Note: the PDK is modified. The flow below ran on IHP SG13G2 with a modified .lib file, in which the cells' delays, pin capacitances and power were randomly rescaled. The results are therefore not those of the original IHP SG13G2. The other PDK files (.lef, .gds, wire RC) are unchanged.

### src/rtl/regfile_mp.sv
// rtl/regfile_mp.sv - multi-port register file with init sweep (optional forwarding: REGFILE_BYPASS_EN)
module regfile_mp #(
  parameter int DWIDTH    = 32,
  parameter int AWIDTH    = 5,
  parameter int NREAD     = 2,
  parameter int ZERO_REG  = 1,
  parameter int INIT_MODE = 1
) (
  input  logic                     r_clk,
  input  logic                     r_rst,
  input  logic                     r_clr,
  output logic                     r_busy,
  input  logic                     r_wr_en0,
  input  logic [AWIDTH-1:0]        r_addr_in0,
  input  logic [DWIDTH-1:0]        r_data_in0,
  input  logic                     r_wr_en1,
  input  logic [AWIDTH-1:0]        r_addr_in1,
  input  logic [DWIDTH-1:0]        r_data_in1,
  output logic                     r_wr_drop,
  input  logic [NREAD*AWIDTH-1:0]  r_addr_out,
  output logic [NREAD*DWIDTH-1:0]  r_data_out
);

  localparam int DEPTH = 1 << AWIDTH;
  localparam logic [AWIDTH-1:0] LAST_PTR = '1;

  typedef enum logic {IDLE, INIT} state_t;

  state_t            state;
  logic [AWIDTH-1:0] ptr;
  logic [DWIDTH-1:0] mem [DEPTH];
  logic [DWIDTH-1:0] init_val;
  logic              wr_ok0;
  logic              wr_ok1;

  assign init_val = (INIT_MODE != 0) ? DWIDTH'(ptr) : '0;
  assign wr_ok0   = r_wr_en0 && !((ZERO_REG != 0) && (r_addr_in0 == '0));
  assign wr_ok1   = r_wr_en1 && !((ZERO_REG != 0) && (r_addr_in1 == '0));

  // control FSM: reset/clear start the sweep, busy and drop flags are registered
  always_ff @(posedge r_clk) begin
    if (r_rst) begin
      state     <= INIT;
      ptr       <= '0;
      r_busy    <= 1'b1;
      r_wr_drop <= 1'b0;
    end else begin
      case (state)
        INIT: begin
          r_wr_drop <= r_wr_en0 | r_wr_en1;
          ptr       <= ptr + 1'b1;
          if (ptr == LAST_PTR) begin
            state  <= IDLE;
            r_busy <= 1'b0;
          end
        end
        default: begin
          r_wr_drop <= 1'b0;
          if (r_clr) begin
            state  <= INIT;
            ptr    <= '0;
            r_busy <= 1'b1;
          end
        end
      endcase
    end
  end

  // array update: sweep value in INIT, else port 0 then port 1 so port 1 wins on collision
  always_ff @(posedge r_clk) begin
    if (!r_rst) begin
      if (state == INIT) begin
        mem[ptr] <= init_val;
      end else begin
        if (wr_ok0) mem[r_addr_in0] <= r_data_in0;
        if (wr_ok1) mem[r_addr_in1] <= r_data_in1;
      end
    end
  end

  // combinational read lanes, forced to zero while busy or on the hardwired zero entry
  always_comb begin
    r_data_out = '0;
    for (int k = 0; k < NREAD; k++) begin
      logic [AWIDTH-1:0] ra;
      ra = r_addr_out[k*AWIDTH +: AWIDTH];
      if (r_busy || ((ZERO_REG != 0) && (ra == '0))) begin
        r_data_out[k*DWIDTH +: DWIDTH] = '0;
      end else begin
`ifdef REGFILE_BYPASS_EN
        if (wr_ok1 && (r_addr_in1 == ra))
          r_data_out[k*DWIDTH +: DWIDTH] = r_data_in1;
        else if (wr_ok0 && (r_addr_in0 == ra))
          r_data_out[k*DWIDTH +: DWIDTH] = r_data_in0;
        else
          r_data_out[k*DWIDTH +: DWIDTH] = mem[ra];
`else
        r_data_out[k*DWIDTH +: DWIDTH] = mem[ra];
`endif
      end
    end
  end

endmodule

### config.mk
export PLATFORM = ihp-sg13g2
export DESIGN_NAME = regfile_mp
export DESIGN_NICKNAME = d
export VERILOG_FILES = /design/src/rtl/regfile_mp.sv
export SDC_FILE = /design/constraint.sdc
export NUM_CORES = 2
export LEC_CHECK = 0
export ABC_CLOCK_PERIOD_IN_PS = 1980
export BUFFER_PORTS_ARGS = -buffer_cell sg13g2_buf_4
export CAP_MARGIN = 25
export CORE_ASPECT_RATIO = 1.4
export CORE_MARGIN = 20
export CORE_UTILIZATION = 30
export DETAILED_ROUTE_END_ITERATION = 12
export GPL_ROUTABILITY_DRIVEN = 1
export LIB_FILES = /design/modified/sg13g2_stdcell_typ_1p20V_25C.lib
export PLACE_DENSITY = 0.53
export SYNTH_ARGS = -nofsm -noshare
export SYNTH_HDL_FRONTEND = slang
export SYNTH_SLANG_ARGS = --single-unit
### constraint.sdc
create_clock -name r_clk -period 1.98 [get_ports r_clk]
set_clock_uncertainty 0.05 [all_clocks]
set_input_delay 0.198 -clock r_clk [delete_from_list [all_inputs] [get_ports r_clk]]
set_output_delay 0.198 -clock r_clk [all_outputs]
set_load 0.01 [all_outputs]
### ihp-sg13g2_excerpts/config.mk
# From ihp-sg13g2/config.mk (excerpt)
# The design's config.mk overrides what is set with ?=.
export DONT_USE_CELLS += \
sg13g2_lgcp_1 \
sg13g2_sighold \
sg13g2_slgcp_1 \
sg13g2_dfrbp_2
export IO_PLACER_V ?= Metal2
export IO_PLACER_H ?= Metal3
export CORE_MARGIN ?= 17.5
export PLACE_DENSITY ?= 0.65
export MIN_ROUTING_LAYER    ?= Metal2
export MAX_ROUTING_LAYER    ?= Metal5
### ihp-sg13g2_excerpts/tech.lef
# From ihp-sg13g2/lef/sg13g2_tech.lef (excerpt)
LAYER Metal1
  TYPE ROUTING ;
  DIRECTION HORIZONTAL ;
  PITCH 0.42 ;
  WIDTH 0.16 ;
END Metal1
LAYER Metal2
  TYPE ROUTING ;
  DIRECTION VERTICAL ;
  PITCH 0.48 ;
  WIDTH 0.20 ;
END Metal2
LAYER Metal3
  TYPE ROUTING ;
  DIRECTION HORIZONTAL ;
  PITCH 0.42 ;
  WIDTH 0.20 ;
END Metal3
LAYER Metal4
  TYPE ROUTING ;
  DIRECTION VERTICAL ;
  PITCH 0.48 ;
  WIDTH 0.20 ;
END Metal4
LAYER Metal5
  TYPE ROUTING ;
  DIRECTION HORIZONTAL ;
  PITCH 0.42 ;
  WIDTH 0.20 ;
END Metal5
# From ihp-sg13g2/lef/sg13g2_stdcell.lef (excerpt)
SITE CoreSite
  CLASS CORE ;
  SIZE 0.48 BY 3.78 ;
END CoreSite
### ihp-sg13g2_excerpts/setRC.tcl
# From ihp-sg13g2/setRC.tcl (excerpt)
# kohm/um and pF/um, for estimates until the routed wires are extracted.
set_layer_rc -layer Metal2 -resistance 2.53519E-03 -capacitance 1.69121E-04
set_layer_rc -layer Metal3 -resistance 1.54329E-03 -capacitance 1.82832E-04
set_layer_rc -layer Metal4 -resistance 6.31424E-04 -capacitance 1.66454E-04
set_layer_rc -layer Metal5 -resistance 6.84051E-04 -capacitance 8.57431E-05
set_wire_rc -signal -resistance 2.07259E-03 -capacitance 1.73072E-04
set_wire_rc -clock -resistance 2.48603E-03 -capacitance 1.44812E-04
### ihp-sg13g2_excerpts/modified/cells.lib
/* Modified .lib (not the original IHP SG13G2 values) */
/* An excerpt, not the whole library; the values are the modified ones that the flow read. Cells:
   for some kinds of gate, the type with the most total area after synthesis. Some cells of the
   worst setup path after layout are included. Some of that path's arcs have their delay table, with
   only the index points near the path's slews and loads. Where several tables fit an arc's edges,
   the slowest sets its delay; tables that set no delay on this path are left out. The other tables
   are samples, cut to their first index points. Other cells, attributes and tables are omitted. */
/* /design/modified/sg13g2_stdcell_typ_1p20V_25C.lib (modified) */
library (sg13g2_stdcell_typ_1p20V_25C) {
  delay_model : table_lookup;
  capacitive_load_unit (1,pf);
  leakage_power_unit : "1pW";
  time_unit : "1ns";
  voltage_unit : "1V";
  input_threshold_pct_fall : 50;
  input_threshold_pct_rise : 50;
  nom_voltage : 1.2;
  output_threshold_pct_fall : 50;
  output_threshold_pct_rise : 50;
  slew_lower_threshold_pct_fall : 20;
  slew_lower_threshold_pct_rise : 20;
  slew_upper_threshold_pct_fall : 80;
  slew_upper_threshold_pct_rise : 80;
  power_lut_template (POWER_7x7ds1) {
    variable_1 : input_transition_time;
    variable_2 : total_output_net_capacitance;
  }
  lu_table_template (TIMING_DELAY_7x7ds1) {
    variable_1 : input_net_transition;
    variable_2 : total_output_net_capacitance;
  }
  power_lut_template (passive_POWER_7x1ds1) {
    variable_1 : input_transition_time;
  }
  cell (sg13g2_a21oi_1) {
    area : 9.072;
    cell_leakage_power : 175.15;
    pin (Y) {
      direction : "output";
      function : "!((A1*A2)+B1)";
      timing () {
        related_pin : "A1";
        timing_sense : negative_unate;
        timing_type : combinational;
        cell_rise (TIMING_DELAY_7x7ds1) {
          index_1 ("0.0186, 0.0966, 0.174");
          index_2 ("0.001, 0.0234");
          values ( \
            "0.0487866, 0.185851", \
            "0.0755537, 0.219608", \
            "0.0902061, 0.24799" \
          );
        }
      }
      internal_power () {
        related_pin : "B1";
        rise_power (POWER_7x7ds1) {
          index_1 ("0.0186, 0.0966, 0.174");
          index_2 ("0.001, 0.0234, 0.039");
          values ( \
            "0.0014772, 0.00177194, 0.00174475", \
            "0.00143805, 0.00160801, 0.00163964", \
            "0.00153949, 0.00155758, 0.00159678" \
          );
        }
      }
    }
    pin (A1) {
      direction : "input";
      capacitance : 0.00298378;
      rise_capacitance : 0.00295606;
      fall_capacitance : 0.0030115;
    }
    pin (A2) {
      direction : "input";
      capacitance : 0.003019;
      rise_capacitance : 0.00306486;
      fall_capacitance : 0.00297313;
    }
    pin (B1) {
      direction : "input";
      capacitance : 0.00284951;
      rise_capacitance : 0.00291931;
      fall_capacitance : 0.00277971;
    }
  }
  cell (sg13g2_and2_1) {
    area : 9.072;
    cell_leakage_power : 165.132;
    pin (X) {
      direction : "output";
      function : "(A*B)";
      timing () {
        related_pin : "A";
        timing_sense : positive_unate;
        timing_type : combinational;
        cell_rise (TIMING_DELAY_7x7ds1) {
          index_1 ("0.0186, 0.0966, 0.174");
          index_2 ("0.001, 0.0234, 0.039");
          values ( \
            "0.0570158, 0.116171, 0.153755", \
            "0.084699, 0.144691, 0.18221", \
            "0.102865, 0.163568, 0.201281" \
          );
        }
      }
    }
    pin (A) {
      direction : "input";
      capacitance : 0.00231373;
      rise_capacitance : 0.00231538;
      fall_capacitance : 0.00231207;
    }
    pin (B) {
      direction : "input";
      capacitance : 0.00230787;
      rise_capacitance : 0.00235644;
      fall_capacitance : 0.00225929;
    }
  }
  cell (sg13g2_buf_1) {
    area : 7.2576;
    cell_leakage_power : 185.333;
    pin (X) {
      direction : "output";
      function : "A";
      timing () {
        related_pin : "A";
        timing_sense : positive_unate;
        timing_type : combinational;
        cell_fall (TIMING_DELAY_7x7ds1) {
          index_1 ("0.0186, 0.0966");
          index_2 ("0.001, 0.0234");
          values ( \
            "0.0447936, 0.0917073", \
            "0.0726591, 0.120816" \
          );
        }
      }
    }
    pin (A) {
      direction : "input";
      capacitance : 0.00172018;
      rise_capacitance : 0.00174247;
      fall_capacitance : 0.00169788;
    }
  }
  cell (sg13g2_dfrbpq_1) {
    area : 48.9888;
    cell_leakage_power : 1215.03;
    pin (Q) {
      direction : "output";
      function : "IQ";
    }
    pin (CLK) {
      direction : "input";
      capacitance : 0.00235423;
      rise_capacitance : 0.00252395;
      fall_capacitance : 0.00215622;
      internal_power () {
        rise_power (passive_POWER_7x1ds1) {
          index_1 ("0.0186, 0.0966");
          values ( \
            "0.0100526, 0.00970106" \
          );
        }
      }
    }
    pin (D) {
      direction : "input";
      capacitance : 0.00120668;
      rise_capacitance : 0.0011981;
      fall_capacitance : 0.00121526;
    }
    pin (RESET_B) {
      direction : "input";
      capacitance : 0.00432366;
      rise_capacitance : 0.0043321;
      fall_capacitance : 0.00431662;
    }
    ff (IQ,IQN) {
      clear : "RESET_B'";
      clocked_on : "CLK";
      next_state : "D";
    }
  }
  cell (sg13g2_dfrbpq_2) {
    area : 50.8032;
    pin (Q) {
      direction : "output";
      function : "IQ";
      timing () {
        related_pin : "CLK";
        timing_sense : non_unate;
        timing_type : rising_edge;
        cell_fall (TIMING_DELAY_7x7ds1) {
          index_1 ("0.0186, 0.0966");
          index_2 ("0.001, 0.0468");
          values ( \
            "0.213499, 0.293336", \
            "0.261597, 0.341343" \
          );
        }
      }
    }
    pin (CLK) {
      direction : "input";
      capacitance : 0.0023622;
      rise_capacitance : 0.00253221;
      fall_capacitance : 0.00216385;
    }
    pin (D) {
      direction : "input";
      capacitance : 0.00120979;
      rise_capacitance : 0.00120133;
      fall_capacitance : 0.00121825;
    }
    pin (RESET_B) {
      direction : "input";
      capacitance : 0.00436111;
      rise_capacitance : 0.00436992;
      fall_capacitance : 0.00435378;
    }
    ff (IQ,IQN) {
      clear : "RESET_B'";
      clocked_on : "CLK";
      next_state : "D";
    }
  }
  cell (sg13g2_inv_1) {
    area : 5.4432;
    cell_leakage_power : 98.285;
    pin (Y) {
      direction : "output";
      function : "!(A)";
      timing () {
        related_pin : "A";
        timing_sense : negative_unate;
        timing_type : combinational;
        cell_rise (TIMING_DELAY_7x7ds1) {
          index_1 ("0.0186, 0.0966, 0.174");
          index_2 ("0.001, 0.0234, 0.039");
          values ( \
            "0.0255002, 0.105272, 0.15889", \
            "0.0493934, 0.15795, 0.213704", \
            "0.0613295, 0.199677, 0.261934" \
          );
        }
      }
    }
    pin (A) {
      direction : "input";
      capacitance : 0.00295347;
      rise_capacitance : 0.00300678;
      fall_capacitance : 0.00290018;
    }
  }
  cell (sg13g2_mux2_1) {
    area : 18.144;
    cell_leakage_power : 335.021;
    pin (X) {
      direction : "output";
      function : "(!S*A0)+(S*A1)";
      timing () {
        related_pin : "S";
        timing_sense : negative_unate;
        timing_type : combinational;
        when : "(A0 * !A1)";
        cell_fall (TIMING_DELAY_7x7ds1) {
          index_1 ("0.0186, 0.0966");
          index_2 ("0.001, 0.0234, 0.039");
          values ( \
            "0.20098, 0.296792, 0.349176", \
            "0.249388, 0.345096, 0.397657" \
          );
        }
      }
      internal_power () {
        related_pin : "S";
        rise_power (POWER_7x7ds1) {
          index_1 ("0.0186, 0.0966, 0.174");
          index_2 ("0.001, 0.0234");
          values ( \
            "0.00580913, 0.00605272", \
            "0.00575068, 0.00598191", \
            "0.00573071, 0.00591663" \
          );
        }
      }
    }
    pin (A0) {
      direction : "input";
      capacitance : 0.00275274;
      rise_capacitance : 0.00279478;
      fall_capacitance : 0.0027107;
    }
    pin (A1) {
      direction : "input";
      capacitance : 0.00285576;
      rise_capacitance : 0.00289763;
      fall_capacitance : 0.0028139;
    }
    pin (S) {
      direction : "input";
      capacitance : 0.00499981;
      rise_capacitance : 0.00504562;
      fall_capacitance : 0.00495399;
    }
  }
  cell (sg13g2_nand2_1) {
    area : 7.2576;
    cell_leakage_power : 105.619;
    pin (Y) {
      direction : "output";
      function : "!(A*B)";
    }
    pin (A) {
      direction : "input";
      capacitance : 0.00204901;
      rise_capacitance : 0.00207862;
      fall_capacitance : 0.0020194;
    }
    pin (B) {
      direction : "input";
      capacitance : 0.00211447;
      rise_capacitance : 0.00219818;
      fall_capacitance : 0.00203074;
    }
  }
  cell (sg13g2_nand2b_1) {
    area : 9.072;
    pin (Y) {
      direction : "output";
      function : "!(!A_N*B)";
      timing () {
        related_pin : "A_N";
        timing_sense : positive_unate;
        timing_type : combinational;
        cell_fall (TIMING_DELAY_7x7ds1) {
          index_1 ("0.0186, 0.0966");
          index_2 ("0.001, 0.0234");
          values ( \
            "0.0845779, 0.214226", \
            "0.128058, 0.258507" \
          );
        }
      }
    }
    pin (A_N) {
      direction : "input";
      capacitance : 0.00159195;
      rise_capacitance : 0.00161319;
      fall_capacitance : 0.0015707;
    }
    pin (B) {
      direction : "input";
      capacitance : 0.00214801;
      rise_capacitance : 0.00223203;
      fall_capacitance : 0.002064;
    }
  }
  cell (sg13g2_nor2_1) {
    area : 7.2576;
    cell_leakage_power : 121.898;
    pin (Y) {
      direction : "output";
      function : "!(A+B)";
    }
    pin (A) {
      direction : "input";
      capacitance : 0.00288865;
      rise_capacitance : 0.00286157;
      fall_capacitance : 0.00291572;
    }
    pin (B) {
      direction : "input";
      capacitance : 0.00277311;
      rise_capacitance : 0.00284313;
      fall_capacitance : 0.00270307;
    }
  }
  cell (sg13g2_nor2_2) {
    area : 10.8864;
    pin (Y) {
      direction : "output";
      function : "!(A+B)";
      timing () {
        related_pin : "A";
        timing_sense : negative_unate;
        timing_type : combinational;
        cell_rise (TIMING_DELAY_7x7ds1) {
          index_1 ("0.0186, 0.0966, 0.174");
          index_2 ("0.001, 0.0234, 0.039");
          values ( \
            "0.0610616, 0.164615, 0.234918", \
            "0.0972286, 0.212192, 0.283729", \
            "0.115615, 0.249132, 0.324841" \
          );
        }
      }
      timing () {
        related_pin : "B";
        timing_sense : negative_unate;
        timing_type : combinational;
        cell_fall (TIMING_DELAY_7x7ds1) {
          index_1 ("0.0186, 0.0966");
          index_2 ("0.001, 0.0234, 0.039");
          values ( \
            "0.0306235, 0.0737961, 0.100835", \
            "0.0598816, 0.134927, 0.169632" \
          );
        }
      }
    }
    pin (A) {
      direction : "input";
      capacitance : 0.00551315;
      rise_capacitance : 0.00546972;
      fall_capacitance : 0.00555659;
    }
    pin (B) {
      direction : "input";
      capacitance : 0.0053241;
      rise_capacitance : 0.00546356;
      fall_capacitance : 0.00518463;
    }
  }
  cell (sg13g2_nor4_2) {
    area : 21.7728;
    pin (Y) {
      direction : "output";
      function : "!(A+B+C+D)";
      timing () {
        related_pin : "A";
        timing_sense : negative_unate;
        timing_type : combinational;
        cell_rise (TIMING_DELAY_7x7ds1) {
          index_1 ("0.0186, 0.0966, 0.174");
          index_2 ("0.001, 0.0468");
          values ( \
            "0.172366, 0.598477", \
            "0.211823, 0.638786", \
            "0.237637, 0.669064" \
          );
        }
      }
    }
    pin (A) {
      direction : "input";
      capacitance : 0.00547094;
      rise_capacitance : 0.00540773;
      fall_capacitance : 0.00553413;
    }
    pin (B) {
      direction : "input";
      capacitance : 0.0054313;
      rise_capacitance : 0.00541482;
      fall_capacitance : 0.00544778;
    }
    pin (C) {
      direction : "input";
      capacitance : 0.00538846;
      rise_capacitance : 0.00541514;
      fall_capacitance : 0.00536177;
    }
    pin (D) {
      direction : "input";
      capacitance : 0.00525727;
      rise_capacitance : 0.00543275;
      fall_capacitance : 0.0050818;
    }
  }
  cell (sg13g2_o21ai_1) {
    area : 9.072;
    cell_leakage_power : 310.268;
    pin (Y) {
      direction : "output";
      function : "!((A1+A2)*B1)";
      timing () {
        related_pin : "A1";
        timing_sense : negative_unate;
        timing_type : combinational;
        cell_rise (TIMING_DELAY_7x7ds1) {
          index_1 ("0.0186, 0.0966, 0.174");
          index_2 ("0.001, 0.0234, 0.039");
          values ( \
            "0.0741941, 0.248226, 0.367392", \
            "0.105837, 0.284196, 0.403676", \
            "0.126411, 0.314979, 0.434897" \
          );
        }
      }
    }
    pin (A1) {
      direction : "input";
      capacitance : 0.00242752;
      rise_capacitance : 0.00249421;
      fall_capacitance : 0.00236082;
    }
    pin (A2) {
      direction : "input";
      capacitance : 0.00240523;
      rise_capacitance : 0.00253983;
      fall_capacitance : 0.00227064;
    }
    pin (B1) {
      direction : "input";
      capacitance : 0.00231093;
      rise_capacitance : 0.00237573;
      fall_capacitance : 0.00224614;
    }
  }
  cell (sg13g2_or2_1) {
    area : 9.072;
    cell_leakage_power : 139.023;
    pin (X) {
      direction : "output";
      function : "(A+B)";
      timing () {
        related_pin : "A";
        timing_sense : positive_unate;
        timing_type : combinational;
        cell_rise (TIMING_DELAY_7x7ds1) {
          index_1 ("0.0186, 0.0966");
          index_2 ("0.001, 0.0234, 0.039");
          values ( \
            "0.0755314, 0.163937, 0.222137", \
            "0.125331, 0.214438, 0.272709" \
          );
        }
      }
    }
    pin (A) {
      direction : "input";
      capacitance : 0.00185156;
      rise_capacitance : 0.00184448;
      fall_capacitance : 0.00185864;
    }
    pin (B) {
      direction : "input";
      capacitance : 0.00172284;
      rise_capacitance : 0.00176172;
      fall_capacitance : 0.00168395;
    }
  }
  cell (sg13g2_tiehi) {
    area : 7.2576;
    cell_leakage_power : 103.938;
    pin (L_HI) {
      direction : "output";
      function : "1";
    }
  }
}
Results with the modified .lib:
The excerpt's cells in the synthesized netlist
Instances and area
  dfrbpq_1: count 1032, area 50556.4 µm²
  mux2_1: count 926, area 16801.3 µm²
  a21oi_1: count 782, area 7094.3 µm²
  nor2_1: count 469, area 3403.8 µm²
  buf_1: count 429, area 3113.5 µm²
  nand2_1: count 318, area 2307.9 µm²
  o21ai_1: count 245, area 2222.6 µm²
  nand2b_1: count 63, area 571.5 µm²
  and2_1: count 48, area 435.5 µm²
  nor2_2: count 34, area 370.1 µm²
  inv_1: count 47, area 255.8 µm²
  or2_1: count 16, area 145.2 µm²
  nor4_2: count 5, area 108.9 µm²
  tiehi: count 1, area 7.3 µm²
  other types (23): count 2066, area 34555.0 µm²
  all cells: count 6481, area 121949.2 µm²

Worst setup path after layout, arc by arc
Extracted parasitics: loads include the wires, and delays are computed at the effective capacitance, not at the whole load.
Launch
  path kind: register -> register
  clock arrival at the launching flip-flop: 0.3093 ns
Arcs
  dfrbpq_2: pins CLK to Q, edge in and out rise to fall, wire delay to the input 0.0000 ns, input slew 0.0187 ns, load capacitance 0.0156 pF, cell delay 0.2390 ns
  nand2b_1: pins A_N to Y, edge in and out fall to fall, wire delay to the input 0.0002 ns, input slew 0.0472 ns, load capacitance 0.0046 pF, cell delay 0.1212 ns
  buf_1: pins A to X, edge in and out fall to fall, wire delay to the input 0.0000 ns, input slew 0.0559 ns, load capacitance 0.0064 pF, cell delay 0.0696 ns
  buf_2: pins A to X, edge in and out fall to fall, wire delay to the input 0.0001 ns, input slew 0.0256 ns, load capacitance 0.0091 pF, cell delay 0.0639 ns
  nor4_2: pins A to Y, edge in and out fall to rise, wire delay to the input 0.0001 ns, input slew 0.0228 ns, load capacitance 0.0045 pF, cell delay 0.2070 ns
  buf_2: pins A to X, edge in and out rise to rise, wire delay to the input 0.0000 ns, input slew 0.1567 ns, load capacitance 0.0150 pF, cell delay 0.1141 ns
  nor2_2: pins B to Y, edge in and out rise to fall, wire delay to the input 0.0003 ns, input slew 0.0387 ns, load capacitance 0.0104 pF, cell delay 0.0596 ns
  buf_2: pins A to X, edge in and out fall to fall, wire delay to the input 0.0002 ns, input slew 0.0854 ns, load capacitance 0.0195 pF, cell delay 0.0995 ns
  buf_8: pins A to X, edge in and out fall to fall, wire delay to the input 0.0005 ns, input slew 0.0366 ns, load capacitance 0.0342 pF, cell delay 0.0705 ns
  buf_1: pins A to X, edge in and out fall to fall, wire delay to the input 0.0006 ns, input slew 0.0239 ns, load capacitance 0.0062 pF, cell delay 0.0576 ns
  nor2_2: pins A to Y, edge in and out fall to rise, wire delay to the input 0.0000 ns, input slew 0.0244 ns, load capacitance 0.0066 pF, cell delay 0.0900 ns
  buf_2: pins A to X, edge in and out rise to rise, wire delay to the input 0.0000 ns, input slew 0.0713 ns, load capacitance 0.0209 pF, cell delay 0.0951 ns
  buf_16: pins A to X, edge in and out rise to rise, wire delay to the input 0.0006 ns, input slew 0.0457 ns, load capacitance 0.2194 pF, cell delay 0.0857 ns
  buf_16: pins A to X, edge in and out rise to rise, wire delay to the input 0.0121 ns, input slew 0.0630 ns, load capacitance 0.0746 pF, cell delay 0.0776 ns
  buf_1: pins A to X, edge in and out rise to rise, wire delay to the input 0.0029 ns, input slew 0.0284 ns, load capacitance 0.0089 pF, cell delay 0.0654 ns
  mux2_1: pins S to X, edge in and out rise to fall, wire delay to the input 0.0001 ns, input slew 0.0382 ns, load capacitance 0.0082 pF, cell delay 0.2438 ns
  mux2_1: pins A0 to X, edge in and out fall to fall, wire delay to the input 0.0001 ns, input slew 0.0702 ns, load capacitance 0.0028 pF, cell delay 0.1802 ns
At the end point
  arrival time: 2.2670 ns
  data required time: 2.0841 ns
  setup slack: -0.1829 ns

Results with the modified .lib:
==> results.json <==
{
  "drv_fanout": 1,
  "most-common-layout-cells": "buf_1 (1,071), tiehi (1,032), mux2_1 (922), dfrbpq_1 (759), buf_2 (742)",
  "tightest_slew_ps": 760,
  "critical-path-max-stage-delay_ps": 240,
  "cp_top_family": "buffers and inverters",
  "critical_path_required_ps": 2080,
  "leakagePower_nw": 29200,
  "core_um2": 403000,
  "timing.fmax_mhz": 462,
  "maxCapViolations": 0,
  "min_period_ps": 2160,
  "drtPass1Iterations": 5,
  "powerDensity_nw_per_um2": 279,
  "path_clk_slew_ps": 20,
  "antenna_found_initial": 15,
  "start_kind": "flip-flop",
  "cp_max_fo": 7,
  "critPathArrivalTime_ps": 2270,
  "h-tree-depth": 5,
  "rows": 198,
  "nNetsFinal": 9346,
  "cp_common_cell": "buf_2",
  "holdPathEnd": "mem[2][16]",
  "drt_iter0_markers": 7243,
  "cts_tree": "built",
  "clock_sinks": 1032,
  "synthCells": 6481,
  "critPathCaptureType": "flip-flop",
  "ctsLongestPathBuffers": 4,
  "clk_latency_ps": 320,
  "place_ws_ps": -636,
  "setup_viol": 358,
  "status": "complete, but fails checks",
  "rsz0062_at_grt": "yes",
  "ff2ff_setup_slack_ps": -180,
  "die-area_um2": 460000,
  "grt_pass1_wl_um": 646000,
  "clockRootBuffer": "buf_16",
  "hpwl_um": 399000,
  "grt_max_degree": 9,
  "track_usage_pct": 13.2,
  "r2r_start": "state",
  "cts_inserted_buffers": 170,
  "final_common_cell": "buf_1",
  "cp_num_buf_inv": 10,
  "ys_seq_elements": 1032,
  "grt_pass1_vias": 62200,
  "violations": "fanout limit, setup timing",
  "reg2reg_depth": 16,
  "place_inst": 8720,
  "min_from": "r_data_in1[16]",
  "die_h_um": 794,
  "crit_type": "reg -> reg",
  "initial_core_util_pct": 30.3,
  "ant_nets": 0,
  "synth_cell_types": 37,
  "port_buffers": 154,
  "gp_congestion": 0.563,
  "yosys_warnings": 1,
  "gr-total-overflow": 0,
  "period_share_pct": 109,
  "syn_area_um2": 122000,
  "ir_drop_mv": 8.74,
  "nFillCells": 24400,
  "slowest_stage": "dfrbpq_2",
  "layout_setup_ws_ps": -183,
  "layoutNonFillerInstCount": 9262,
  "drc": 0,
  "ios": 155,
  "r2r-end": "mem[6][2]",
  "num_vias": 67900,
  "drive_gt1_share_pct": 23.9,
  "hold_viol": 0,
  "wl_per_cell_um": 53.8,
  "min_path_cells": 3,
  "taps": 0,
  "die_x_um": 579,
  "vias_per_cell": 7.33,
  "yosysSeqAreaShare_pct": 41.5,
  "routed_wl_um": 498000,
  "syn_avg_cell_area_um2": 18.8,
  "syn2layout_area_growth_pct": 32.1,
  "relSlewSlack_pct": 69.7,
  "hold_class": "in -> reg",
  "path_cells": "nand2b_1, buf_1, buf_2, nor4_2, buf_2, nor2_2, buf_2, buf_8, buf_1, nor2_2, buf_2, buf_16, buf_16, buf_1, mux2_1, mux2_1",
  "slew_viol_final": 0
}
## layout make-up
type                       count  area, um^2  area share (%)
antenna                        4        21.8          0.0135
clock buffer                 173        7850            4.87
inverter                      49         281           0.175
multi-input combinational   4437       63000            39.1
sequential                  1032       51100            31.7
tie                         1032        7490            4.65
timing repair buffer        2535       31400            19.5
## tightest hold or removal path: cells and delay by family
kind                   cells  cell delay [ps]
buffers and inverters      1               90
AO/OA/AOI/OAI              1               50
AND/OR/NAND/NOR            1              120
## synth_stat cells (all sizes together)
| cell | n | area (um^2) |
|---|---|---|
| nor4 | 25 | 327 |
| nand4 | 10 | 109 |
| a22oi | 247 | 2680 |
| mux2 | 926 | 16800 |
| o21ai | 245 | 2220 |
| or2 | 16 | 145 |
| and2 | 48 | 435 |
| nand2 | 319 | 2320 |
| a21o | 15 | 191 |
| dfrbpq | 1032 | 50600 |
| a21oi | 782 | 7090 |
| a221oi | 384 | 5570 |
| nand3b | 15 | 191 |
| tiehi | 1 | 7.26 |
| mux4 | 394 | 15000 |
| or3 | 3 | 38.1 |
| nor2b | 173 | 1580 |
| buf | 962 | 9510 |
| inv | 49 | 274 |
| nor2 | 503 | 3770 |
| or4 | 3 | 43.5 |
| and3 | 5 | 63.5 |
| nor3 | 97 | 945 |
| nand2b | 64 | 586 |
| nand3 | 163 | 1480 |
## routing by layer
layer	GRT usage (%)	wire length [um]	share of wire, %
Metal2	30.9	224000	45
Metal3	20.3	209000	42
Metal4	2.99	62800	13
Metal5	0.0321	1950	0.39
## where the power goes
part | internal, mW | switching (mW) | total, mW
Sequential | 26.4 | 0.368 | 26.8
Combinational | 1.36 | 2.21 | 3.57
Clock | 8.15 | 6.39 | 14.6
Total | 35.9 | 8.97 | 44.9
## per-stage QoR
| step | utilization (%) | hold WS (ps) | cell area, um^2 | total power [mW] | TNS, ps |
|---|---|---|---|---|---|
| global route | 40.0 | -2.42 | 161000 | 45.7 | -73860 |
| finish | 40.0 | 146 | 161000 | 44.9 | -23500 |
| CTS | 37.6 | 0.294 | 152000 | 44.4 | -2410 |
| global placement | 34.4 | 323 | 138000 | 30.0 | -224140 |
| detailed placement | 34.4 | 331 | 138000 | 30.1 | -222700 |
| floorplan | - | 299 | 129000 | 28.7 | 0 |
## registers in the layout, indices dropped and copies added, names as in the netlist
signal and flops:
mem 1024, state 1, r_wr_drop 1, r_busy 1
ptr 5
## cell families (layout without fill, tap and decap cells)
| family | after synthesis | in the layout | share of synthesized area (%) |
|---|---|---|---|
| buffers and inverters | 1011 | 2757 | 8.02 |
| AOI/OAI and AO/OA | 1673 | 1673 | 14.6 |
| muxes | 1320 | 1320 | 26.1 |
| DFF | 1032 | 1032 | 41.5 |
| other | 1 | 1036 | 0.00595 |
| and+or+nand+nor | 1444 | 1444 | 9.87 |
## worst max path at each step
stage                  start        endpoint  slack, ps  cells past startpoint
2_1_floorplan  r_addr_in0[1]      mem[8][11]        250                     11
3_3_place_gp   r_addr_in0[3]     mem[14][14]       -640                     13
3_5_place_dp   r_addr_in0[3]     mem[14][14]       -640                     13
4_1_cts          mem[28][13]  r_data_out[13]       -210                      6
5_1_grt           mem[6][26]  r_data_out[58]       -320                      7
6_report               state       mem[6][2]       -180                     16
## what timing repair did
action | in CTS | in global routing
setup buffers | 119 | 246
endpoints found under the hold margin | 68 | 5
hold buffers | 25 | 3
pin swaps | 114 | 283
endpoints found under the setup margin | 1014 | 1038
gates resized for setup | 769 | 1067
(Power assumes the default switching activity.)
